## config.mk

```make
export PLATFORM = asap7
export DESIGN_NAME = ex_muldiv_ctrl_flat
export DESIGN_NICKNAME = d
export VERILOG_FILES = /design/src/rtl/ex_muldiv_ctrl_if.sv /design/src/rtl/ex_muldiv_ctrl.sv /design/src/flat_wrapper.sv
export SDC_FILE = /design/constraint.sdc
export NUM_CORES = 1
export LEC_CHECK = 0
export BUFFER_PORTS_ARGS = -buffer_cell BUFx4_ASAP7_75t_R
export CORE_ASPECT_RATIO = 0.75
export CORE_MARGIN = 1.2
export CORE_UTILIZATION = 55
export CORNER = BC
export CTS_CLUSTER_DIAMETER = 10
export DETAILED_ROUTE_END_ITERATION = 8
export PLACE_DENSITY_LB_ADDON = 0.12
export SLEW_MARGIN = 20
export SYNTH_ARGS = -nofsm -noshare
export SYNTH_HDL_FRONTEND = slang
export SYNTH_SLANG_ARGS = --single-unit
export TNS_END_PERCENT = 1
```

## constraint.sdc

```tcl
# times in ps, capacitances in fF
create_clock -name i_clk -period 338 [get_ports i_clk]
set_input_delay 101.4 -clock i_clk [delete_from_list [all_inputs] [get_ports i_clk]]
set_output_delay 101.4 -clock i_clk [all_outputs]
set_load 1 [all_outputs]
```

## src/rtl/ex_muldiv_ctrl_if.sv

```systemverilog
// Handshake and result bundle between EX control (master) and the mul/div sequencer (slave).
interface ex_muldiv_ctrl_if #(
    parameter int unsigned NB_DATA = 16,
    parameter int unsigned NB_OP   = 2
);
    logic               i_start;
    logic [NB_OP-1:0]   i_op;
    logic [NB_DATA-1:0] i_operand_a;
    logic [NB_DATA-1:0] i_operand_b;
    logic               i_flush;
    logic               o_stall;
    logic               o_busy;
    logic               o_done;
    logic               o_div_by_zero;
    logic [NB_DATA-1:0] o_hi;
    logic [NB_DATA-1:0] o_lo;

    modport master (
        output i_start, i_op, i_operand_a, i_operand_b, i_flush,
        input  o_stall, o_busy, o_done, o_div_by_zero, o_hi, o_lo
    );

    modport slave (
        input  i_start, i_op, i_operand_a, i_operand_b, i_flush,
        output o_stall, o_busy, o_done, o_div_by_zero, o_hi, o_lo
    );
endinterface

```

## src/rtl/ex_muldiv_ctrl.sv

```systemverilog
// Multi-cycle MULT/MULTU/DIV/DIVU sequencer for the EX stage.
// Iterative shift-add multiply (LSB first) and restoring divide (MSB first) on
// operand magnitudes, sign fix-up at the end, HI/LO loaded when the FIX step completes.
// Optional macro MULDIV_EARLY_EXIT_EN: multiplies leave ITER as soon as the remaining
// multiplier bits are zero (at least one ITER cycle); divide latency is unchanged.
module ex_muldiv_ctrl #(
    parameter int unsigned NB_DATA = 16,
    parameter int unsigned NB_OP   = 2
) (
    input  logic i_clk,
    input  logic i_rst,
    ex_muldiv_ctrl_if.slave bus
);

    localparam int unsigned NB_PROD = 2 * NB_DATA;
    localparam int unsigned NB_CNT  = (NB_DATA > 1) ? $clog2(NB_DATA) : 1;
    localparam int unsigned MSB     = NB_DATA - 1;
    localparam logic [NB_CNT-1:0] CNT_LAST = NB_CNT'(NB_DATA - 1);

    typedef enum logic [2:0] {
        ST_IDLE,
        ST_PREP,
        ST_ITER,
        ST_FIX,
        ST_DONE
    } state_t;

    state_t state_q;
    state_t state_d;

    // Latched request
    logic [NB_OP-1:0]   op_q;
    logic [NB_DATA-1:0] opa_q;
    logic [NB_DATA-1:0] opb_q;

    // Iteration datapath
    logic [NB_DATA-1:0] mag_b_q;    // divisor magnitude
    logic [NB_DATA-1:0] shf_q;      // mul: remaining multiplier, div: dividend -> quotient
    logic [NB_PROD-1:0] acc_q;      // mul: product accumulator, div: partial remainder (low half)
    logic [NB_PROD-1:0] mcand_q;    // mul: multiplicand shifted to current bit weight
    logic               neg_lo_q;   // negate product / quotient
    logic               neg_hi_q;   // negate remainder
    logic [NB_CNT-1:0]  cnt_q;

    // Registered outputs
    logic               done_q;
    logic               busy_q;
    logic               dbz_q;
    logic [NB_DATA-1:0] hi_q;
    logic [NB_DATA-1:0] lo_q;

    // FSM strobes
    logic ld_op;
    logic ld_res;
    logic ld_dbz;
    logic stall_c;

    logic is_div_c;
    logic is_signed_c;
    logic early_exit_c;

    logic [NB_DATA-1:0] mag_a_c;
    logic [NB_DATA-1:0] mag_b_c;
    logic [NB_PROD-1:0] mul_acc_c;
    logic [NB_DATA-1:0] mul_shf_c;
    logic [NB_DATA:0]   div_trial_c;
    logic [NB_DATA:0]   div_diff_c;
    logic               div_ok_c;
    logic [NB_DATA-1:0] div_rem_c;
    logic [NB_PROD-1:0] prod_c;
    logic [NB_DATA-1:0] quo_c;
    logic [NB_DATA-1:0] rem_c;
    logic [NB_DATA-1:0] res_hi_c;
    logic [NB_DATA-1:0] res_lo_c;

    // Operation decode: bit 1 selects divide, bit 0 selects signed
    assign is_div_c    = op_q[1];
    assign is_signed_c = op_q[0];

    // Operand magnitudes for signed ops (the most negative value maps to itself as unsigned)
    assign mag_a_c = (is_signed_c && opa_q[MSB]) ? (NB_DATA'(0) - opa_q) : opa_q;
    assign mag_b_c = (is_signed_c && opb_q[MSB]) ? (NB_DATA'(0) - opb_q) : opb_q;

    // One shift-add multiply step
    assign mul_acc_c = shf_q[0] ? (acc_q + mcand_q) : acc_q;
    assign mul_shf_c = shf_q >> 1;

    // One restoring divide step: shift in next dividend bit, subtract if it fits
    assign div_trial_c = {acc_q[NB_DATA-1:0], shf_q[MSB]};
    assign div_diff_c  = div_trial_c - {1'b0, mag_b_q};
    assign div_ok_c    = ~div_diff_c[NB_DATA];
    assign div_rem_c   = div_ok_c ? div_diff_c[NB_DATA-1:0] : div_trial_c[NB_DATA-1:0];

`ifdef MULDIV_EARLY_EXIT_EN
    // Multiply finishes once no set multiplier bits remain
    assign early_exit_c = ~is_div_c && (mul_shf_c == '0);
`else
    assign early_exit_c = 1'b0;
`endif

    // Sign fix-up of the magnitude results
    assign prod_c   = neg_lo_q ? (NB_PROD'(0) - acc_q) : acc_q;
    assign quo_c    = neg_lo_q ? (NB_DATA'(0) - shf_q) : shf_q;
    assign rem_c    = neg_hi_q ? (NB_DATA'(0) - acc_q[NB_DATA-1:0]) : acc_q[NB_DATA-1:0];
    assign res_hi_c = is_div_c ? rem_c : prod_c[NB_PROD-1:NB_DATA];
    assign res_lo_c = is_div_c ? quo_c : prod_c[NB_DATA-1:0];

    // State register
    always_ff @(posedge i_clk or negedge i_rst) begin
        if (!i_rst) begin
            state_q <= ST_IDLE;
        end else begin
            state_q <= state_d;
        end
    end

    // Next-state and control strobes; flush always wins over start and progress
    always_comb begin
        state_d = state_q;
        ld_op   = 1'b0;
        ld_res  = 1'b0;
        ld_dbz  = 1'b0;
        stall_c = 1'b0;
        case (state_q)
            ST_IDLE: begin
                stall_c = bus.i_start;
                if (bus.i_start && !bus.i_flush) begin
                    ld_op   = 1'b1;
                    state_d = ST_PREP;
                end
            end
            ST_PREP: begin
                stall_c = 1'b1;
                if (bus.i_flush) begin
                    state_d = ST_IDLE;
                end else if (is_div_c && (opb_q == '0)) begin
                    ld_dbz  = 1'b1;
                    state_d = ST_DONE;
                end else begin
                    state_d = ST_ITER;
                end
            end
            ST_ITER: begin
                stall_c = 1'b1;
                if (bus.i_flush) begin
                    state_d = ST_IDLE;
                end else if ((cnt_q == CNT_LAST) || early_exit_c) begin
                    state_d = ST_FIX;
                end
            end
            ST_FIX: begin
                stall_c = 1'b1;
                if (bus.i_flush) begin
                    state_d = ST_IDLE;
                end else begin
                    ld_res  = 1'b1;
                    state_d = ST_DONE;
                end
            end
            ST_DONE: begin
                state_d = ST_IDLE;
            end
            default: begin
                state_d = ST_IDLE;
            end
        endcase
    end

    // Request latch, operand preparation and per-cycle iteration
    always_ff @(posedge i_clk or negedge i_rst) begin
        if (!i_rst) begin
            op_q     <= '0;
            opa_q    <= '0;
            opb_q    <= '0;
            mag_b_q  <= '0;
            shf_q    <= '0;
            acc_q    <= '0;
            mcand_q  <= '0;
            neg_lo_q <= 1'b0;
            neg_hi_q <= 1'b0;
            cnt_q    <= '0;
        end else begin
            if (ld_op) begin
                op_q  <= bus.i_op;
                opa_q <= bus.i_operand_a;
                opb_q <= bus.i_operand_b;
            end
            case (state_q)
                ST_PREP: begin
                    cnt_q    <= '0;
                    neg_lo_q <= is_signed_c & (opa_q[MSB] ^ opb_q[MSB]);
                    neg_hi_q <= is_signed_c & opa_q[MSB];
                    mag_b_q  <= mag_b_c;
                    shf_q    <= is_div_c ? mag_a_c : mag_b_c;
                    acc_q    <= '0;
                    mcand_q  <= NB_PROD'(mag_a_c);
                end
                ST_ITER: begin
                    cnt_q <= cnt_q + NB_CNT'(1);
                    if (is_div_c) begin
                        acc_q <= NB_PROD'(div_rem_c);
                        shf_q <= {shf_q[NB_DATA-2:0], div_ok_c};
                    end else begin
                        acc_q   <= mul_acc_c;
                        mcand_q <= mcand_q << 1;
                        shf_q   <= mul_shf_c;
                    end
                end
                default: ;
            endcase
        end
    end

    // Result and status outputs
    always_ff @(posedge i_clk or negedge i_rst) begin
        if (!i_rst) begin
            done_q <= 1'b0;
            busy_q <= 1'b0;
            dbz_q  <= 1'b0;
            hi_q   <= '0;
            lo_q   <= '0;
        end else begin
            done_q <= ld_res | ld_dbz;
            busy_q <= (state_d != ST_IDLE);
            if (ld_op) begin
                dbz_q <= 1'b0;
            end else if (ld_dbz) begin
                dbz_q <= 1'b1;
            end
            if (ld_res) begin
                hi_q <= res_hi_c;
                lo_q <= res_lo_c;
            end else if (ld_dbz) begin
                hi_q <= opa_q;
                lo_q <= '1;
            end
        end
    end

    // Stall is combinational so the requesting instruction freezes in its own cycle
    assign bus.o_stall       = i_rst & stall_c;
    assign bus.o_busy        = busy_q;
    assign bus.o_done        = done_q;
    assign bus.o_div_by_zero = dbz_q;
    assign bus.o_hi          = hi_q;
    assign bus.o_lo          = lo_q;

endmodule

```

## src/flat_wrapper.sv

```systemverilog
// flat-port wrapper written by rule: the top's interface ports become plain ports
module ex_muldiv_ctrl_flat 
#(
    parameter int unsigned NB_DATA = 16,
    parameter int unsigned NB_OP   = 2
)
  (i_clk, i_rst, bus_i_start, bus_i_op, bus_i_operand_a, bus_i_operand_b, bus_i_flush, bus_o_stall, bus_o_busy, bus_o_done, bus_o_div_by_zero, bus_o_hi, bus_o_lo);
  ex_muldiv_ctrl_if #(.NB_DATA(NB_DATA), .NB_OP(NB_OP)) bus_i ();
  input  logic i_clk;
  input  logic i_rst;
  input wire logic [$bits(bus_i.i_start)-1:0] bus_i_start;
  input wire logic [$bits(bus_i.i_op)-1:0] bus_i_op;
  input wire logic [$bits(bus_i.i_operand_a)-1:0] bus_i_operand_a;
  input wire logic [$bits(bus_i.i_operand_b)-1:0] bus_i_operand_b;
  input wire logic [$bits(bus_i.i_flush)-1:0] bus_i_flush;
  output wire logic [$bits(bus_i.o_stall)-1:0] bus_o_stall;
  output wire logic [$bits(bus_i.o_busy)-1:0] bus_o_busy;
  output wire logic [$bits(bus_i.o_done)-1:0] bus_o_done;
  output wire logic [$bits(bus_i.o_div_by_zero)-1:0] bus_o_div_by_zero;
  output wire logic [$bits(bus_i.o_hi)-1:0] bus_o_hi;
  output wire logic [$bits(bus_i.o_lo)-1:0] bus_o_lo;
  assign bus_i.i_start = bus_i_start;
  assign bus_i.i_op = bus_i_op;
  assign bus_i.i_operand_a = bus_i_operand_a;
  assign bus_i.i_operand_b = bus_i_operand_b;
  assign bus_i.i_flush = bus_i_flush;
  assign bus_o_stall = bus_i.o_stall;
  assign bus_o_busy = bus_i.o_busy;
  assign bus_o_done = bus_i.o_done;
  assign bus_o_div_by_zero = bus_i.o_div_by_zero;
  assign bus_o_hi = bus_i.o_hi;
  assign bus_o_lo = bus_i.o_lo;
  ex_muldiv_ctrl #(.NB_DATA(NB_DATA), .NB_OP(NB_OP)) u_core (.i_clk(i_clk), .i_rst(i_rst), .bus(bus_i));
endmodule
```

### Yosys cells after proc, flatten, opt, wreduce, memory -nomap -nowiden

Index checks and enable logic that the tools add are counted.

* register bits: 174
* bits in latches: 0
* RAM bits: 0
* memory bits (read-only): 0
* input bits: 38
* output and inout port bits: 36
* logic and storage cells: 88
* memories: 0

* $add $sub $neg: 8
* multiply operators: 0
* divide/modulo/power cells: 0
* magnitude comparators: 0
* equal/unequal tests: 6
* shift-type cells: 0
* multiplexer cells: 38
* bitwise gates (word level): 6
* reductions and logical operators: 14

Operators with widths (number)
* $mux W16: 13
* $mux W32: 4
* $pmux W32 S2: 2
* $sub A1 B16 Y16 const A: 4
* $add A32 B32 Y32: 1
* $pmux W16 S2: 1
* $sub A1 B32 Y32 const A: 1
* $mux W3: 6
* $sub A17 B16 Y17: 1
* $logic_not A16 Y1: 1
* $pmux W3 S4: 1
* $mux W1: 9
* $pmux W4 S2: 1
* $eq A3 B2 Y1 const B: 2
* $reduce_bool A2 Y1: 3
* $add A4 B1 Y4 const B: 1
* $eq A4 B4 Y1 const B: 1
* $logic_and A1 B1 Y1: 4
* $reduce_and A2 Y1: 2
* $and A1 B1 Y1: 3
* $eq A3 B1 Y1 const B: 1
* $logic_not A3 Y1: 1
* $ne A3 B1 Y1 const B: 1
* $reduce_bool A3 Y1: 1
* other kinds (7): 7

### Longest topological paths before layout

Gate-level depths: netlist of the first run.

* word-level depth: 7
* depth in mapped cells: 14
* gate-level depth less buffers: 13

### Worst setup path after synthesis of the first run

Ideal clock, no wire load.

* kind: reg2reg
* from: register u_core.acc_q[0]
* to: register u_core.acc_q[20]
* setup time: 14.7 ps
* arrival: 315.9 ps
* data required time: 323.3 ps
* path slack: 7.5 ps
* cell stages (with the launch flop): 14
* path buffers: 1
* clock period less this slack: 330.5 ps
* cell sequence: DFFASRHQNx1 > BUFx2 > NOR2x1 > FAx1 > MAJx2 > OA211x2 > OA31x2 > OA21x2 > OA21x2 > OA21x2 > OA21x2 > XNOR2x2 > OAI21x1 > OA21x2

* word-level cells in the longest chain between the ends: 4

Ends and longest elaborated chain
* start: declaration: RTL line ex_muldiv_ctrl.sv:39 `logic [NB_PROD-1:0] acc_q;`
* start signal: assignment: RTL line ex_muldiv_ctrl.sv:201 `acc_q <= NB_PROD'(div_rem_c);`
* start signal: assignment: RTL line ex_muldiv_ctrl.sv:204 `acc_q <= mul_acc_c;`
* $add A32 B32 Y32: RTL line ex_muldiv_ctrl.sv:85 `assign mul_acc_c = shf_q[0] ? (acc_q + mcand_q) : acc_q;`
* $mux W32: RTL line ex_muldiv_ctrl.sv:85
* $mux W32: RTL line ex_muldiv_ctrl.sv:200 `if (is_div_c) begin`
* $pmux W32 S2: RTL line ex_muldiv_ctrl.sv:188 `case (state_q)`

No other way between the ends. The select of a mux whose other input is x is not followed.
A chain may end at the register's enable or synchronous reset.

### Final worst setup path of the first run

* from: register u_core.opb_q[3]
* to: register u_core.hi_q[6], in the netlist u_core.bus.o_hi[6]

* word-level cells in the longest chain between the ends: 6

Ends and longest elaborated chain
* start: declaration: RTL line ex_muldiv_ctrl.sv:34 `logic [NB_DATA-1:0] opb_q;`
* start signal: assignment: RTL line ex_muldiv_ctrl.sv:186 `opb_q <= bus.i_operand_b;`
* $logic_not A16 Y1: RTL line ex_muldiv_ctrl.sv:136 `end else if (is_div_c && (opb_q == '0)) begin`
* $logic_and A1 B1 Y1: RTL line ex_muldiv_ctrl.sv:136
* $mux W1: RTL line ex_muldiv_ctrl.sv:136
* $mux W1: RTL line ex_muldiv_ctrl.sv:134 `if (bus.i_flush) begin`
* $mux W1: RTL line ex_muldiv_ctrl.sv:124 `case (state_q)`
* $reduce_bool A2 Y1 (no line)
* end signal: assignment: RTL line ex_muldiv_ctrl.sv:231 `hi_q <= res_hi_c;`
* end signal: assignment: RTL line ex_muldiv_ctrl.sv:234 `hi_q <= opa_q;`
* end: declaration: RTL line ex_muldiv_ctrl.sv:49 `logic [NB_DATA-1:0] hi_q;`

No other way between the ends.

==> results of run 1 <==
[report_power, final]
part	switching (mW)	internal, mW
combinational	1.52	1.94
clock	0.364	0.523
sequential	0.340	0.971
total	2.23	3.44
[cell families after synthesis]
| kind of cell | synth area share (%) |
|---|---|
| adders and majority gates | 2.52 |
| DFF | 31.5 |
| other | 0.0210 |
| and+or+nand+nor | 19.8 |
| xor gates and xnor gates | 13.4 |
| AOI/OAI and AO/OA | 25.3 |
| buffers and inverters | 7.48 |
[stage by stage]
| stage | hold WS (ps) | utilization (%) | cells |
|---|---|---|---|
| finish | 38.5 | 62.8 | 1926 |
| CTS | 38.9 | 62.7 | 1925 |
| detailed placement | 38.7 | 60.7 | 1894 |
| global placement | 38.3 | 60.7 | 1894 |
| floorplan | 36.9 | - | 1746 |
| global route | 39.9 | 62.8 | 1926 |
[sequential cells by signal, summed over array words and instances, names as in the netlist, 2 cells and up]
register,cells
u_core.shf_q,16
u_core.opa_q,16
u_core.bus.o_lo,16
u_core.opb_q,16
u_core.state_q,2
u_core.bus.o_hi,16
u_core.acc_q,32
u_core.cnt_q,4
u_core.mag_b_q,16
u_core.op_q,2
u_core.mcand_q,32
[layer usage]
layer	vias to the layer above	track usage (%)	routed length, um
M7	-	0	0
M6	0	0	0
M5	0	2.15	76
M4	76	3.61	798
M3	1272	22.6	2240
M2	8931	35.5	2030
M1	5641	-	-
[layout make-up]
class | instances | area (um2) | share of cell area (%)
Clock inverter | 9 | 1.34 | 0.579
Inverter | 115 | 5.09 | 2.20
Clock buffer | 22 | 5.99 | 2.59
Timing Repair Buffer | 158 | 15.4 | 6.62
Multi-Input combinational cell | 1154 | 127 | 54.9
Tap cell | 122 | 3.56 | 1.53
Tie cell | 173 | 7.57 | 3.26
Sequential cell | 173 | 65.6 | 28.3
[worst max-delay path: stages (launching register included)]
cell         delay (ps)
DFFASRHQNx1          49
AND4x2               34
AND5x2               33
AND3x2               26
AND3x2               28
AND5x2               35
NAND2x2              14
AND2x4               26
INVx3                26
OA211x2              26
AO21x1               12
[cells in the mapped netlist (37+ instances only)]
library cell	instances
AND2x2	81
AND3x1	58
AO21x1	210
BUFx2	101
DFFASRHQNx1	173
INVx1	113
MAJx2	37
NAND2x1	70
NOR2x1	89
OA211x2	58
OA21x2	66
OAI21x1	59
OR2x2	50
OR3x1	48
XNOR2x2	113
XOR2x2	58
[worst paths after layout]
kind	endpoint	slack, ps	depth (start not counted)
min in group asynchronous	u_core.mag_b_q[0]	65	2
setup reg to reg	u_core.bus.o_hi[6]	6	10
hold / removal	u_core.bus.o_hi[2]	38	1
hold reg to reg	u_core.bus.o_hi[2]	38	1
setup / recovery	u_core.bus.o_hi[6]	6	10
max in group asynchronous	u_core.bus.o_lo[12]	165	4
[repair_timing]
item / CTS / global route
setup endpoints to repair: 0 / 1
gates resized for setup: 0 / 0
hold endpoints to repair: 0 / 0
==> summary.md, run 1 <==
| Metric | Value |
|---|---|
| FMAX | 3020 MHz |
| Final WS setup | 6.42 ps |
| TritonCTS clock tree | done |
| Top FF cell, synth | DFFASRHQNx1 |
| Total gr overflow | 0 |
| Die Ht | between 15 and 20 um |
| Area contributors post-synth | DFFASRHQNx1 (31%), AO21x1 (8.8%), XNOR2x2 (8.7%) |
| Startpoint types | register |
| Max VDD drop | approximately 8.3 mV |
| Core footprint | 369 um2 |
| Crit-path max FO | 23 |
| Post-Syn Instances | approximately 1600 |
| Initial core utilization | 56.5% |
| Seq/Total Area, Yosys | between 30% and 40% |
| Share of cells above drive strength 1 | 38.1% |
| Fillers | 1936 |
| Post-route clock period utilization | between 90 and 100% |
| Synth Register Bits | roughly 170 |
| Global-route wire length before repair | 7690 um |
| Synth Cell Area | approximately 210 um2 |
| Via/cell ratio | 8.27 |
| Via count | 15900 |
| RePlAce Congestion | 0.590 |
| Reg2Reg Launch Point | u_core.opb_q[3] |
| Site Rows | slightly above 60 |
| Power per cell area | ~24000 nW/um2 |
| Min cycle time layout | 332 ps |
| Yosys top cell by area | DFFASRHQNx1 |
| Wire per inst | 2.67 um |
| # H-tree levels | 4 |
| Worst Path Required | between 300 and 400 ps |
| Status | completed |
| Port Buf Inserts | 73 |
| Clock Skew | ~8 ps |
| CP startpoint | u_core.opb_q[3] |
| Final Hold Viols | 0 |
| Clock-pin transition on the worst setup and hold timing paths | between 10 and 15 ps |
| Synth Warn # | 1 |
| Detailed Routing Iterations Pass 1 | 5 |
| Die footprint | 479 um2 |
| DRC violations left | 0 |
| Post-CTS Setup Bufs | 0 |
| MaxCap Viol Count | 0 |
| Total track usage | between 10% and 20% |
| Final Instance Area | 232 um2 |
| Hold WC Path Type | register to register |
| Die Span X | 24.9 um |
| Largest net degree at the start of global routing | 89 |
| Setup TNS | 0 ps |
| Initial drt markers | 529 |
| CTS Hold Bufs | 0 |
| Hold_sp | u_core.bus.o_hi[2] |
| Total length of routed wires | 5150 um |
| RSZ-0062 raised after global routing | no |
| Post-synth ARST share | 100% |
| Placed Area | 224 um2 |
| Pre-CTS WS | 12.8 ps |
| Crit end category | register |
| Crit path DAT | 379 ps |
| Fin nets | 1832 |
| Final ANT Viol Nets | 0 |
| Area Growth Syn to Fin | 11.2% |
| Syn Area/Cell | 0.132 um2 |
| Design Power | 5.67 mW |
| Pleak | approximately 140 nW |
| CP Class | register to register |
| Cts bufs inserted | 17 |
| Dpl hpwl | between 3000 and 4000 um |
| Worst Tran Pin Value | between 150 and 200 ps |
| Top-level I/O count | between 70 and 80 |
| Commonest non-fill, non-tap cells in the layout | AO21x1 (210), DFFASRHQNx1 (173), TIEHIx1 (173) |
| N_diodes | 0 |
| Top cell type's share of synthesized area | 31.5% |
| Clk root buf | BUFx8 |
| Commonest non-fill, non-tap cell in the layout | AO21x1 |
| CTS max path bufs | 2 |
| Max Transition Viols Final | 0 |
| Vias in the first global route | 13400 |
| Clock sink total | 173 |
| Relative slew slack | 52.0% |
| Synth unique cells | 50 |
| Worst skew pair latency | 65 ps |
| Final setup fails | 0 |
Note: power is estimated with default switching activity, not from simulation.
==> run 2, diff against run 1 <==
==> constraint.sdc (replaced) <==
# times in ps, capacitances in fF
create_clock -name i_clk -period 330 [get_ports i_clk]
set_input_delay 99 -clock i_clk [delete_from_list [all_inputs] [get_ports i_clk]]
set_output_delay 99 -clock i_clk [all_outputs]
set_load 1 [all_outputs]
==> run 2 against run 1 <==
Net effect: global-route usage increased by 0.41 points; clock-buffer cell count is 4 lower; sequential share of layout area is 0.30 points lower; largest cell class unchanged; worst hold slack improved by 0.81 ps; register-to-register slack improved by 2 ps; cell count increased by 0.88%; critical path type unchanged; clock power is 2% higher.
==> summary.md, run 2 (same netlist as run 1, synthesis figures left out) <==
| Metric | Value |
|---|---|
| Total gr overflow | 0 (unchanged) |
| Via/cell ratio | 8.27 (about the same) |
| Die Ht | 19.3 um (unchanged) |
| Core footprint | 369 um2 (unchanged) |
| Post-route clock period utilization | 97.6% (-0.54 points) |
| Multi-input gate area | 127 um2 (+0.14%) |
| Total track usage | 13.3% (+0.41 points) |
| N_diodes | 0 (unchanged) |
| Worst skew pair latency | 65 ps (about the same) |
| Final Core Density | 63.5% (+0.68 points) |
| CP Class | register to register |
| Clock-pin transition on the worst setup and hold timing paths | 12 ps (about the same) |
| Power per cell area | 25200 nW/um2 (+3.1%) |
| Top Registers | u_core.acc_q (32), u_core.mcand_q (32) |
| Crit end category | register |
| Largest net degree at the start of global routing | 78 (-12%) |
| Reg2Reg Launch Point | u_core.acc_q[0] |
| Clk root buf | BUFx8 |
| Crit path depth | 12 (+2) |
| Share of cells above drive strength 1 | 38.7% (+0.58 points) |
| Max VDD drop | 9.00 mV (+9.1%) |
| Die footprint | 479 um2 (unchanged) |
| DRC violations left | 0 (unchanged) |
| Initial drt markers | 424 (-20%) |
| # H-tree levels | 4 (unchanged) |
| Reg2reg path depth | 12 (+2) |
| Area Growth Syn to Fin | 12.4% |
| Family with the most delay on the worst path | compound AO/OA/AOI/OAI gates |
| Total length of routed wires | 5290 um (+2.9%) |
| TritonCTS clock tree | done |
| Detailed Routing Iterations Pass 1 | 4 (-1) |
| Layout Cells excl Fill | 1943 (+0.88%) |
| Vias in the first global route | 13500 (+0.99%) |
| Most used cell, CP | OA21x2 |
| Int Pwr | 3.54 mW (+3.1%) |
| Commonest non-fill, non-tap cells in the layout | AO21x1 (210), DFFASRHQNx1 (173), TIEHIx1 (173) |
| Switching share of power | 40.0% (+0.63 points) |
| Final ANT Viol Nets | 0 (unchanged) |
| Min cycle time layout | 322 ps (-9.62 ps) |
| Final Instance Area | 234 um2 (+1.1%) |
| Commonest non-fill, non-tap cell in the layout | AO21x1 |
| DR WL M4 | 824 um (+3.3%) |
| M3 routed WL | 2300 um (+2.7%) |
| Hold path depth | 1 (unchanged) |
| RSZ-0062 raised after global routing | no |
| Sequential power share | 22.4% (-0.7 points) |
| Combinational group share of total power | 62.4% (+1.2 points) |
| Final setup fails | 0 (unchanged) |
| Top-level I/O count | 74 (unchanged) |
| Worst path bufs/invs | 0 (-1) |
| R2r setup slk | 8 ps (+2 ps) |
| Port Buf Inserts | 73 (unchanged) |
| Critical path's slowest cell | DFFASRHQNx1 |
| Startpoint types | register |
| Final WS setup | 8.04 ps (+1.62 ps) |
| Clock share of power | 15.3% (-0.4 points) |
| FMAX | 3110 MHz (+3.0%) |
| Worst r2r dst | u_core.acc_q[24] |
| Worst-path cell chain | NOR2x1 > FAx1 > MAJx2 > OA211x2 > OA31x2 > OA21x2 > OA21x2 > OA21x2 > OA21x2 > AND4x1 > OR5x1 > OA21x2 |
| Inst Count DP | 1906 (+0.63%) |
| Final Hold Viols | 0 (unchanged) |
| Wire per inst | 2.72 um (+2.0%) |
| Clock Skew | 9.15 ps (+0.932 ps) |
| Status | completed |
| CP startpoint | u_core.acc_q[0] |
| Highest routed layer | M5 |
| Worst Tran Pin Value | 175 ps (+21.7 ps) |
| Placed Area | 225 um2 (+0.57%) |
| Global-route wire length before repair | 7890 um (+2.6%) |
| Via count | 16100 (+0.98%) |
| Hold WC Path Type | register to register |
| Worst Path Required | 375 ps (-10 ps) |
| Site Rows | 61 (unchanged) |
| Worst hold slack | 39.3 ps (+0.813 ps) |
| Cts bufs inserted | 17 (unchanged) |
| RePlAce Congestion | 0.608 (+3.1%) |
| Pre-CTS WS | 1.48 ps (-11.3 ps) |
| Clock sink total | 173 (unchanged) |
| MaxCap Viol Count | 0 (unchanged) |
| Die Span X | 24.9 um (unchanged) |
| Reg area | 65.6 um2 (unchanged) |
| Crit-path max FO | 5 (-78%) |
| CTS max path bufs | 2 (unchanged) |
| Pleak | 144 nW (+1.2%) |
| Net switching power | 2.36 mW (+5.9%) |
| Critical path's largest stage delay | 54 ps (+6 ps) |
| Worst Setup EP | u_core.acc_q[24] |
| Max Transition Viols Final | 0 (unchanged) |
| Fin nets | 1848 (+0.87%) |
| Dpl hpwl | 4040 um (+2.2%) |
| Design Power | 5.90 mW (+4.2%) |
| Fillers | 1992 (+2.9%) |
| Initial core utilization | 56.5% (unchanged) |
| Routed M2 length | 2080 um (+2.5%) |
| Crit path DAT | 367 ps (-12 ps) |
| Setup TNS | 0 ps (unchanged) |
| Relative slew slack | 45.2% (-6.8 points) |
## run 2: area by class of cell
type	instances	area share (%)
flip-flops and latches	173	28.0
repair buffers	173	7.11
inverters	115	2.18
multi-input cells	1155	54.4
clock inverters	14	1.27
clock buffers	18	2.30
well taps	122	1.52
tie cells	173	3.23
## run 2: worst min path at each step
stage / startpoint / endpoint / slack, ps
4_1_cts: u_core.bus.o_hi[5] / u_core.bus.o_hi[5] / 39
6_report: u_core.bus.o_hi[2] / u_core.bus.o_hi[2] / 39
2_1_floorplan: u_core.bus.o_hi[2] / u_core.bus.o_hi[2] / 37
3_3_place_gp: u_core.bus.o_hi[5] / u_core.bus.o_hi[5] / 38
3_5_place_dp: u_core.bus.o_hi[2] / u_core.bus.o_hi[2] / 39
5_1_grt: u_core.bus.o_hi[2] / u_core.bus.o_hi[2] / 40
## run 2: layer usage
metal	vias to the layer above	GRT usage (%)
M1	5672	-
M2	8982	35.8
M3	1339	23.6
M4	83	4.25
M5	0	2.20
M6	0	0
M7	-	0
## run 2: power by group through the flow
stage | clock network (mW) | logic [mW] | registers [mW]
finish | 0.902 | 3.68 | 1.32
global route | 0.932 | 3.80 | 1.33
CTS | 0.907 | 3.63 | 1.31
detailed placement | 0 | 3.60 | 1.33
global placement | 0 | 3.58 | 1.32
floorplan | 0 | 3.12 | 1.22
## run 2: worst reg2reg max path, stage delays in order, from the launching register on
cell and delay [ps]:
DFFASRHQNx1 54, NOR2x1 19, FAx1 26, MAJx2 25
OA211x2 22, OA31x2 20, OA21x2 20, OA21x2 23
OA21x2 23, OA21x2 22, AND4x1 24, OR5x1 16
OA21x2 16
## run 2: timing repair
item / CTS / global route
endpoints found under the setup margin: 3 / 12
hold buffers: 0 / 0
pin swaps: 1 / 3
resized for setup: 0 / 1
setup buffers: 1 / 3
gates cloned: 1 / 0
==> run 3, diff against run 2 <==
--- a/config.mk
+++ b/config.mk
@@ -5,13 +5,13 @@
 export SDC_FILE = /design/constraint.sdc
 export NUM_CORES = 1
 export LEC_CHECK = 0
-export BUFFER_PORTS_ARGS = -buffer_cell BUFx4_ASAP7_75t_R
 export CORE_ASPECT_RATIO = 0.75
 export CORE_MARGIN = 1.2
 export CORE_UTILIZATION = 55
 export CORNER = BC
 export CTS_CLUSTER_DIAMETER = 10
 export DETAILED_ROUTE_END_ITERATION = 8
+export DONT_BUFFER_PORTS = 1
 export PLACE_DENSITY_LB_ADDON = 0.12
 export SLEW_MARGIN = 20
 export SYNTH_ARGS = -nofsm -noshare
==> run 3 against run 2 <==
Net effect: non-clock buffer count down 78; routed wire length down 2.2%; setup slack lost 2.9 ps; cell area down 3.2%; sequential power about the same; worst hold slack got worse by 22 ps; clock skew is 3.7 ps higher; maximum frequency down 0.90%; die area unchanged; via count down 2.4%; combinational power is 4% lower.
==> summary.md, run 3 (same netlist as run 1, synthesis figures left out) <==
| Metric | Value |
|---|---|
| Worst Path Required | 374 ps (-2 ps) |
| Min cycle time layout | 325 ps (+2.93 ps) |
| Reg2reg path depth | 13 (+1) |
| Multi-input gate area | 127 um2 (-0.14%) |
| Via/cell ratio | 8.43 (+1.8%) |
| Design Power | 5.79 mW (-1.9%) |
| Clock-pin transition on the worst setup and hold timing paths | 14 ps (+3 ps) |
| Port Buf Inserts | 0 (-100%) |
| Max VDD drop | 8.93 mV (-0.77%) |
| Fin nets | 1769 (-4.3%) |
| Die Span X | 24.9 um (unchanged) |
| Final setup fails | 0 (unchanged) |
| Inst Count DP | 1828 (-4.1%) |
| DRC violations left | 0 (unchanged) |
| Crit end category | register |
| Crit path DAT | 368 ps (about the same) |
| Total length of routed wires | 5180 um (-2.2%) |
| Initial core utilization | 56.5% (unchanged) |
| Die Ht | 19.3 um (unchanged) |
| Most used cell, CP | INVx1 |
| Final Core Density | 61.5% (-2.0 points) |
| CTS max path bufs | 2 (unchanged) |
| M4 Use GR | 4.16% (-0.089 points) |
| Final Hold Viols | 0 (unchanged) |
| GRT M3 Usage | 23.2% (-0.40 points) |
| Detailed Routing Iterations Pass 1 | 5 (+1) |
| Global-route wire length before repair | 7670 um (-2.8%) |
| Reg area | 65.6 um2 (unchanged) |
| Total track usage | 12.9% (-0.40 points) |
| Worst skew pair latency | 69 ps (+4 ps) |
| Wire per inst | 2.78 um (+2.0%) |
| Status | completed |
| Commonest non-fill, non-tap cell in the layout | AO21x1 |
| Total gr overflow | 0 (unchanged) |
| RSZ-0062 raised after global routing | yes |
| # H-tree levels | 4 (unchanged) |
| CP startpoint | u_core.mag_b_q[0] |
| Final ANT Viol Nets | 0 (unchanged) |
| Clk root buf | BUFx8 |
| Worst Tran Pin Value | 168 ps (-6.80 ps) |
| CTS Hold Bufs | 0 (unchanged) |
| Hold WC Path Type | input pin to async pin |
| Crit-path max FO | 13 (+8) |
| Pleak | 139 nW (-3.3%) |
| Power per cell area | 25500 nW/um2 (+1.3%) |
| Global route hottest layer | M2 |
| Core footprint | 369 um2 (unchanged) |
| N_diodes | 0 (unchanged) |
| R2r setup slk | 5 ps (-3 ps) |
| Dpl hpwl | 3920 um (-2.8%) |
| # resized after CTS | 0 (unchanged) |
| GR Layer Usage M2 | 34.5% (-1.4 points) |
| Post-CTS Setup Bufs | 0 (-1) |
| Layout Cells excl Fill | 1863 (-4.1%) |
| Worst-path cell chain | INVx1 > NAND2x1 > INVx1 > FAx1 > MAJx2 > AO221x1 > AO32x1 > AOI211x1 > XOR2x2 > BUFx3 > OR4x1 > OAI21x1 > OR3x1 |
| Post-route clock period utilization | 98.5% (+0.89 points) |
| Top Registers | u_core.acc_q (32), u_core.mcand_q (32) |
| Vias in the first global route | 13300 (-1.2%) |
| Relative slew slack | 47.4% (+2.1 points) |
| Site Rows | 61 (unchanged) |
| Startpoint types | register |
| Largest net degree at the start of global routing | 175 (+120%) |
| Top-level I/O count | 74 (unchanged) |
| Initial drt markers | 501 (+18%) |
| RePlAce Congestion | 0.619 (+1.8%) |
| FMAX | 3080 MHz (-0.90%) |
| Critical path's largest stage delay | 39 ps (-16 ps) |
| Critical path's slowest cell | DFFASRHQNx1 |
| Worst r2r dst | u_core.acc_q[14] |
| Max Transition Viols Final | 0 (unchanged) |
| Via count | 15700 (-2.4%) |
| TritonCTS clock tree | done |
| MaxCap Viol Count | 0 (unchanged) |
| Clock sink total | 173 (unchanged) |
| Area Growth Syn to Fin | 8.82% |
| Commonest non-fill, non-tap cells in the layout | AO21x1 (210), DFFASRHQNx1 (173), TIEHIx1 (173) |
| Clock Skew | 12.9 ps (+3.74 ps) |
| Die footprint | 479 um2 (unchanged) |
| Fillers | 1994 (+0.10%) |
| Worst Setup EP | u_core.acc_q[14] |
| Reg2Reg Launch Point | u_core.mag_b_q[0] |
| CP Class | register to register |
| Cts bufs inserted | 17 (unchanged) |
| Share of cells above drive strength 1 | 35.8% (-2.8 points) |
## run 3: cell types whose count changed in the layout (fill, tap and decap cells not counted), sizes merged
cell | previous run | this run
INV | 122 | 121
XOR2 | 59 | 58
BUF | 191 | 115
CKINVDC | 7 | 5
## run 3: cell type report
| class | instances | share of cell area (%) |
|---|---|---|
| Multi-Input combinational cell | 1154 | 56.1 |
| Sequential cell | 173 | 28.9 |
| Timing Repair Buffer | 95 | 4.24 |
| Tie cell | 173 | 3.34 |
| Clock buffer | 20 | 2.62 |
| Inverter | 115 | 2.24 |
| Tap cell | 122 | 1.57 |
| Clock inverter | 11 | 0.977 |
## run 3: metrics by stage
stage	setup slack (ps)	setup TNS, ps	hold slack [ps]	area, um2
3_3_place_gp	10.2	0	38.2	218
3_5_place_dp	6.68	0	39.3	218
6_report	5.11	0	17.2	227
2_1_floorplan	5.07	0	36.9	216
5_1_grt	-1.84	-1.84	15.4	227
4_1_cts	1.89	0	16.9	226
## run 3: worst min path at each step
stage	startpoint	endpoint	slack, ps	depth (start not counted)
floorplan	u_core.bus.o_hi[2]	u_core.bus.o_hi[2]	37	1
CTS	i_rst	u_core.opb_q[5]	17	0
global route	i_rst	u_core.opb_q[5]	15	0
detailed placement	u_core.bus.o_hi[13]	u_core.bus.o_hi[13]	39	1
finish	i_rst	u_core.opb_q[5]	17	0
global placement	u_core.bus.o_hi[2]	u_core.bus.o_hi[2]	38	1
## run 3: worst max-delay path: cells and delay by family, from the launching register on
kind | cells | cell delay [ps]
XOR/XNOR | 1 | 36
buffers and inverters | 3 | 51
flip-flops | 1 | 39
adder cells (fa/ha/maj) | 2 | 46
AND/OR/NAND/NOR | 3 | 56
AO/OA/AOI/OAI | 4 | 76
## run 3: layer usage
layer,wire [um],vias to the layer above
M7,0,-
M1,-,5513
M6,4,0
M3,2280,1303
M2,2000,8780
M5,91,2
M4,802,99
## run 3: power by group
group	total, mW	internal, mW	switching (mW)
registers	1.32	0.994	0.326
clock network	0.932	0.545	0.386
logic	3.54	1.94	1.60
total	5.79	3.48	2.31
